==> config.mk <==
export PLATFORM = ihp-sg13g2
export DESIGN_NAME = rand_req_sched
export DESIGN_NICKNAME = d
export VERILOG_FILES = /design/src/rtl/rand_req_sched.sv
export SDC_FILE = /design/constraint.sdc
export NUM_CORES = 1
export LEC_CHECK = 0
export ABC_AREA = 1
export BUFFER_PORTS_ARGS = -buffer_cell sg13g2_buf_2
export CORE_MARGIN = 20
export CORE_UTILIZATION = 32
export DETAILED_ROUTE_END_ITERATION = 10
export RECOVER_POWER = 50
export SLEW_MARGIN = 20
export SYNTH_ARGS = -nofsm -noshare
export SYNTH_HDL_FRONTEND = slang
export SYNTH_SLANG_ARGS = --single-unit
==> constraint.sdc <==
create_clock -name clk -period 1 [get_ports clk]
set_input_delay 0.05 -clock clk [delete_from_list [all_inputs] [get_ports clk]]
set_output_delay 0.05 -clock clk [all_outputs]
set_load 0.005 [all_outputs]
==> src/rtl/rand_req_sched.sv <==
// Arbitrated, seedable 8-bit LFSR random source shared by three requesters
// (odd, even, one-hot). Each grant advances the LFSR by exactly one step.
module rand_req_sched #(
  parameter logic [7:0] SEED = 8'hA5
) (
  input  logic       clk,
  input  logic       rst_n,
  input  logic [2:0] req,
  output logic [2:0] gnt,
  output logic       rsp_valid,
  input  logic       rsp_ready,
  output logic [7:0] rsp_data,
  output logic [1:0] rsp_kind,
  input  logic       seed_load,
  input  logic [7:0] seed_val,
  output logic       busy
);

  if (SEED == 8'h00) begin : g_seed_check
    $error("rand_req_sched: SEED must be nonzero");
  end

  typedef enum logic [1:0] {
    IDLE = 2'd0,
    GEN  = 2'd1,
    RESP = 2'd2
  } state_t;

  localparam logic [1:0] KIND_ODD  = 2'd0;
  localparam logic [1:0] KIND_EVEN = 2'd1;

  state_t     state_q, state_d;
  logic [7:0] lfsr_q, lfsr_d, lfsr_next;
  logic [1:0] ptr_q, ptr_d;
  logic [2:0] gnt_q, gnt_d;
  logic [1:0] kind_q, kind_d;
  logic [7:0] data_q, data_d;
  logic       valid_q, valid_d;

  logic [1:0] win_idx;
  logic       win_found;
  logic [1:0] cand;

  // Fibonacci LFSR, x^8+x^6+x^5+x^4+1.
  assign lfsr_next = {lfsr_q[6:0], lfsr_q[7] ^ lfsr_q[5] ^ lfsr_q[4] ^ lfsr_q[3]};

  function automatic logic [7:0] shape(input logic [7:0] v, input logic [1:0] kind);
    case (kind)
      KIND_ODD:  return v | 8'h01;
      KIND_EVEN: return v & 8'hFE;
      default:   return 8'h01 << v[2:0];
    endcase
  endfunction

  // Round-robin search starting one past the last serviced requester.
  always_comb begin
    // NOTE: every combinational output gets a default first, so no path
    // leaves a variable unassigned and no latch is inferred.
    win_found = 1'b0;
    win_idx   = 2'd0;
    cand      = 2'd0;
    for (int i = 0; i < 3; i++) begin
      cand = 2'((int'(ptr_q) + 1 + i) % 3);
      if (!win_found && req[cand]) begin
        win_found = 1'b1;
        win_idx   = cand;
      end
    end
  end

  always_comb begin
    state_d = state_q;
    lfsr_d  = lfsr_q;
    ptr_d   = ptr_q;
    gnt_d   = gnt_q;
    kind_d  = kind_q;
    data_d  = data_q;
    valid_d = valid_q;

    case (state_q)
      IDLE: begin
        // A seed load takes the cycle; any pending request waits one more.
        if (seed_load) begin
          lfsr_d = (seed_val == 8'h00) ? SEED : seed_val;
        end else if (win_found) begin
          gnt_d   = 3'b001 << win_idx;
          kind_d  = win_idx;
          state_d = GEN;
        end
      end
      GEN: begin
        lfsr_d  = lfsr_next;
        data_d  = shape(lfsr_next, kind_q);
        valid_d = 1'b1;
        state_d = RESP;
      end
      RESP: begin
        if (rsp_ready) begin
          valid_d = 1'b0;
          gnt_d   = 3'b000;
          ptr_d   = kind_q;
          state_d = IDLE;
        end
      end
      default: begin
        state_d = IDLE;
        valid_d = 1'b0;
        gnt_d   = 3'b000;
      end
    endcase
  end

  // NOTE: sequential state is updated with non-blocking assignments so all
  // registers sample pre-edge values, independent of statement order.
  always_ff @(posedge clk or negedge rst_n) begin
    if (!rst_n) begin
      state_q <= IDLE;
      lfsr_q  <= SEED;
      ptr_q   <= 2'd2;
      gnt_q   <= 3'b000;
      kind_q  <= 2'd0;
      data_q  <= 8'h00;
      valid_q <= 1'b0;
    end else begin
      state_q <= state_d;
      lfsr_q  <= lfsr_d;
      ptr_q   <= ptr_d;
      gnt_q   <= gnt_d;
      kind_q  <= kind_d;
      data_q  <= data_d;
      valid_q <= valid_d;
    end
  end

  assign gnt       = gnt_q;
  assign rsp_valid = valid_q;
  assign rsp_data  = data_q;
  assign rsp_kind  = kind_q;
  assign busy      = (state_q != IDLE);

endmodule

==> results of run 1 <==
cells by family after synthesis:
logic type,share of synthesized area
AND/OR/NAND/NOR,0.245
AO/OA/AOI/OAI,0.169
buffers and inverters,0.0766
flip-flops,0.493
XOR/XNOR,0.0169
final timing paths:
kind / start / slack [ns] / endpoint / depth (start not counted)
worst min register to register: lfsr_q[2]$_DFFE_PN1P_ / 0.30 / lfsr_q[2]$_DFFE_PN1P_ / 2
worst max-delay path: ptr_q[0]$_DFFE_PN0P_ / -0.005 / gnt[1]$_DFFE_PN0P_ / 8
worst max register to register: ptr_q[0]$_DFFE_PN0P_ / -0.005 / gnt[1]$_DFFE_PN0P_ / 8
min in group asynchronous: rst_n / 0.16 / rsp_data[4]$_DFFE_PN0P_ / 1
max in group asynchronous: rst_n / 0.54 / ptr_q[1]$_DFFE_PN1P_ / 2
worst min-delay path: seed_val[3] / 0.07 / lfsr_q[3]$_DFFE_PN0P_ / 3
registers in the layout, indices dropped and copies added (netlist names):
name,flops
rsp_valid,1
ptr_q,2
rsp_data,8
lfsr_q,8
state_q,2
gnt,3
rsp_kind,2
repair_timing:
| action | in CTS | in global routing |
|---|---|---|
| setup endpoints to repair | 5 | 12 |
| resized for setup | 2 | 9 |
| pin swaps | 0 | 3 |
| setup buffers | 1 | 4 |
| endpoints found under the hold margin | 0 | 0 |
power groups by stage:
stage	sequential [mW]	combinational [mW]	clock, mW
floorplan	2.25	1.07	0
global placement	2.27	1.64	0
detailed placement	2.28	1.65	0
CTS	2.27	1.67	0.434
global route	2.30	1.99	0.474
finish	2.28	1.78	0.422
critical path: stages (launching register included):
cell and delay, ns:
dfrbpq_2 0.24, nand2_2 0.10, nand2_2 0.07, nor2_2 0.05, nor2_2 0.09, nand2_2 0.08, nor3_2 0.11, o21ai_1 0.10
o21ai_1 0.05
synth_stat cells (2+ instances only):
cell / instances
dfrbpq_1: 26
inv_1: 25
o21ai_1: 23
nand2_1: 21
nor2_1: 16
nand3_1: 12
a21oi_1: 10
a22oi_1: 10
nor2_2: 6
nand2_2: 5
inv_2: 4
nor3_1: 3
buf_2: 2
nor3_2: 2
nor4_1: 2
xor2_1: 2
per-layer routing:
metal	global-route usage	share of wire	vias up
Metal1	-	-	716
Metal2	0.110	0.57	580
Metal4	0	0.0089	0
Metal5	0	0	-
Metal3	0.0648	0.43	14
layout make-up:
cell class,count,share of cell area
Sequential cell,26,0.419
Multi-Input combinational cell,120,0.367
Timing Repair Buffer,49,0.133
Inverter,29,0.0539
Clock buffer,5,0.0237
Clock inverter,2,0.00355
==> run summary, run 1 <==
status: finished, violations left
failing checks: negative setup slack
Reg clk slew, reported paths: 0.05 ns
Leakage Power: 306 nW
register area: 1280 µm²
ANT cells: 0
n_taps: 0
Cell variety after synth: 25
critical path required time: 1.07 ns
sequential area share after synthesis: 0.493
startpoint types: register
most frequent cells in the layout: buf_2 (29), inv_1 (27), o21ai_1 (23)
Synth Net Count: 193
sequential share of power: 0.509
top cells by area, synth: dfrbpq_1 (49%), o21ai_1 (8.1%), nand2_1 (5.9%), inv_1 (5.3%), nor2_1 (4.5%)
largest area contributor in the netlist: dfrbpq_1
finished layout cell area: 3060 µm²
final std cells w/o fill: 231
Slew headroom: 0.908
Die Wd: 130 µm
Hold Crit Class: primary input to register
initial core utilization: 0.333
switching part of the total: 0.335
Comb power frac: 0.397
syn avg cell area: 14.5 µm²
# hold bufs at CTS: 0
Multi-input gate area: 1120 µm²
CP endpoint kind: register
Mapped Area: 2580 µm²
Final nets: 246
antenna violations before repair: 0
wire length on Metal2: 2.98 mm
most common cell after layout, fill and taps aside: buf_2
fmax: 995 MHz
clock share of power: 0.094
DR vias/cell: 5.67
worst slack, placed: -0.0282 ns
top_reg_cell synth: dfrbpq_1
H-tree Lvls: 2
TritonCTS clock tree: built
Routed WL: 5.27 mm
Top Ports: 30
first drt pass iteration count: 4
core area: 7760 µm²
share of the synthesized area in the top cell type: 0.493
area grow syn2layout: 18.7%
Cells after Synth: 178
unrepaired setup endpoints after global routing: true
Final Core Density: 0.395
Final Hold Vio Count: 0
Placement Cell Area: 2920 µm²
Clock Root Buffer: buf_4
Synthesis Warnings: 1
number of CTS-inserted buffers: 5
Tmin final: 1.00 ns
Max VDD drop: 16,800 µV
largest net degree at the start of global routing: 9
Placed Cells: 219
Hold WS: 0.0691 ns
Clock Latency Late Sink: 0.19 ns
Max FO, Critical Path: 7
pins over their fanout limit: 0
pwr dens: 1460 nW/µm²
Crit Path Category: register to register
Slew Limit Fails: 0
Tcrit/Tclk final: 1.00
grt total ovfl: 0
routed length on Metal4: 47 µm
Final GP Congestion: 0.490
DP HPWL: 4.11 mm
DRT antenna net count: 0
Die ar.: 16,900 µm²
skew final: 0.00223 ns
#FFs+latches synth: 26
vias in the first global route: 1,322
first-pass GRT wire length: 8.00 mm
worst slew pin tran: 0.232 ns
PnR worst setup slack: -0.00468 ns
All-Layer GR Usage: 0.0422
vias: 1,310
fill count: 505
Initial DRC Count: 45
Net Sw Power: 1.50 mW
# setup viols final: 2
P_int: 2.97 mW
Total Power: 4.47 mW
DRC: 0
CTS Sinks: 26
routed wl Metal3: 2.24 mm
fraction of layout cells with a size suffix above 1: 0.260
count of input and output buffers: 29
Die Span Y: 130 µm
CP arrival: 1.07 ns
total negative slack: -0.00529 ns
routed len/inst: 22.8 µm
Core Rows: 23
CTS max path bufs: 2
Max-Cap Viols: 0
Power figures use the tool's default switching activity.
==> run 2: changes to the inputs <==
--- a/config.mk
+++ b/config.mk
@@ -11,6 +11,7 @@
 export CORE_UTILIZATION = 32
 export DETAILED_ROUTE_END_ITERATION = 10
 export RECOVER_POWER = 50
+export SETUP_SLACK_MARGIN = 0.4
 export SLEW_MARGIN = 20
 export SYNTH_ARGS = -nofsm -noshare
 export SYNTH_HDL_FRONTEND = slang
==> run 2 against run 1 <==
Against the previous run: highest routed layer unchanged; clock skew up 0.0019 ns; critical path type unchanged; largest cell class unchanged; the run still ends with negative setup slack unresolved; via count up 11%; cell count rose by 14%.
==> run summary, run 2 (synthesis results as in run 1) <==
Clock Root Buffer: buf_4
Max VDD drop: 13,400 µV
P_int: 3.44 mW
Slew headroom: 0.912
Die Span Y: 130 µm
Top Ports: 30
critical path required time: 1.07 ns
Leakage Power: 283 nW
Comb power frac: 0.471
unrepaired setup endpoints after global routing: true
reg-to-reg endpoint: gnt[2]$_DFFE_PN0P_
worst slack, placed: 0.0181 ns
H-tree Lvls: 2
Total Power: 5.14 mW
Multi-input gate area: 1200 µm²
Hold Path Sink: lfsr_q[4]$_DFFE_PN0P_
antenna violations before repair: 0
ANT cells: 0
Final GP Congestion: 0.495
vias in the first global route: 1,462
initial core utilization: 0.333
routed len/inst: 21.6 µm
All-Layer GR Usage: 0.0459
Core Rows: 23
Crit Path Category: register to register
fmax: 982 MHz
sequential share of power: 0.446
Final Hold Vio Count: 0
first-pass GRT wire length: 9.08 mm
switching part of the total: 0.332
Reg clk slew, reported paths: 0.05 ns
register area: 1290 µm²
Max-Cap Viols: 0
status: finished, violations left
r2r setup slk: -0.02 ns
CTS max path bufs: 2
DRC: 0
area grow syn2layout: 38.0%
number of CTS-inserted buffers: 5
DP HPWL: 4.09 mm
Final nets: 277
Slew Limit Fails: 0
failing checks: negative setup slack
skew final: 0.00410 ns
Routed WL: 5.68 mm
hold wc startpoint: seed_val[4]
total negative slack: -0.0407 ns
Die ar.: 16,900 µm²
Die Wd: 130 µm
DR vias/cell: 5.54
largest net degree at the start of global routing: 9
Tmin final: 1.02 ns
CP arrival: 1.09 ns
clock share of power: 0.083
CTS Sinks: 26
worst r2r path cells: 8
Hold Crit Class: primary input to register
most frequent cells in the layout: buf_1 (38), buf_2 (31), o21ai_1 (23)
n_taps: 0
start of the worst register-to-register path: ptr_q[1]$_DFFE_PN1P_
grt total ovfl: 0
Clock Latency Late Sink: 0.19 ns
first drt pass iteration count: 4
vias: 1,456
fraction of layout cells with a size suffix above 1: 0.376
Tcrit/Tclk final: 1.02
count of input and output buffers: 29
TritonCTS clock tree: built
Net Sw Power: 1.71 mW
Max FO, Critical Path: 7
pins over their fanout limit: 0
worst slew pin tran: 0.221 ns
Initial DRC Count: 76
CP endpoint kind: register
fill count: 484
worst hold path cell count: 3
DRT antenna net count: 0
most common cell after layout, fill and taps aside: buf_1
core area: 7760 µm²
startpoint types: register
# setup viols final: 5
pwr dens: 1440 nW/µm²
PnR worst setup slack: -0.0180 ns
run 2: changes by cell type in the layout (fill, tap and decap cells not counted), moves of 6 or more:
| cell | previous run | this run |
|---|---|---|
| buf_1 | 20 | 38 |
| buf_8 | 0 | 9 |
| a21oi_1 | 10 | 4 |
| a21oi_2 | 1 | 7 |
| inv_1 | 27 | 21 |
| nor2_1 | 15 | 9 |
| nor2_2 | 7 | 13 |
run 2: worst max-delay path, stage by stage, from the launching register on:
cell and delay (ns):
dfrbpq_2 0.23, nand2_2 0.10, buf_1 0.10, nand3_1 0.05, nand2_1 0.08, nand3_1 0.06, nand2_1 0.07, o21ai_1 0.13
o21ai_1 0.07
run 2: final cells by class:
type	instances	share of cell area
clock buffers	6	0.0224
clock inverters	2	0.00305
inverters	29	0.0514
multi-input cells	120	0.336
flip-flops and latches	26	0.361
repair buffers	80	0.226
run 2: routing by layer:
layer | GRT usage | up-vias | routed length (µm)
Metal4 | 0 | 0 | 107
Metal5 | 0 | - | 0
Metal3 | 0.0673 | 29 | 2330
Metal1 | - | 780 | -
Metal2 | 0.124 | 647 | 3240
run 2: metrics by stage:
step	instance area [µm²]	util	hold slack, ns	instances
5_1_grt	3560	0.459	0.0609	263
3_5_place_dp	2970	0.383	0.260	220
4_1_cts	3360	0.433	0.0610	253
3_3_place_gp	2970	0.383	0.262	220
2_1_floorplan	2650	-	0.147	178
6_report	3560	0.459	0.0686	263
run 2: repair_timing:
item                                    CTS  global route
setup buffers                            25            10
endpoints found under the setup margin   28            28
hold buffers                              0             0
resized for setup                        25            26
pin swaps                                16            18
endpoints found under the hold margin     0             0
run 2: how the worst max path moves through the flow:
| stage | startpoint | to | slack (ns) | cells after the start |
|---|---|---|---|---|
| 4_1_cts | ptr_q[0]$_DFFE_PN0P_ | gnt[2]$_DFFE_PN0P_ | 0.005 | 8 |
| 5_1_grt | ptr_q[0]$_DFFE_PN0P_ | gnt[0]$_DFFE_PN0P_ | -0.12 | 9 |
| 2_1_floorplan | ptr_q[0]$_DFFE_PN0P_ | gnt[0]$_DFFE_PN0P_ | 0.13 | 10 |
| 3_3_place_gp | ptr_q[0]$_DFFE_PN0P_ | gnt[0]$_DFFE_PN0P_ | 0.02 | 8 |
| 3_5_place_dp | ptr_q[1]$_DFFE_PN1P_ | gnt[2]$_DFFE_PN0P_ | 0.02 | 8 |
| 6_report | ptr_q[1]$_DFFE_PN1P_ | gnt[2]$_DFFE_PN0P_ | -0.02 | 8 |
run 2: power by group through the flow:
stage	clock [mW]	combinational, mW	sequential, mW
finish	0.426	2.42	2.29
global route	0.473	2.67	2.33
CTS	0.436	2.11	2.29
detailed placement	0	1.68	2.32
global placement	0	1.67	2.30
floorplan	0	1.13	2.28
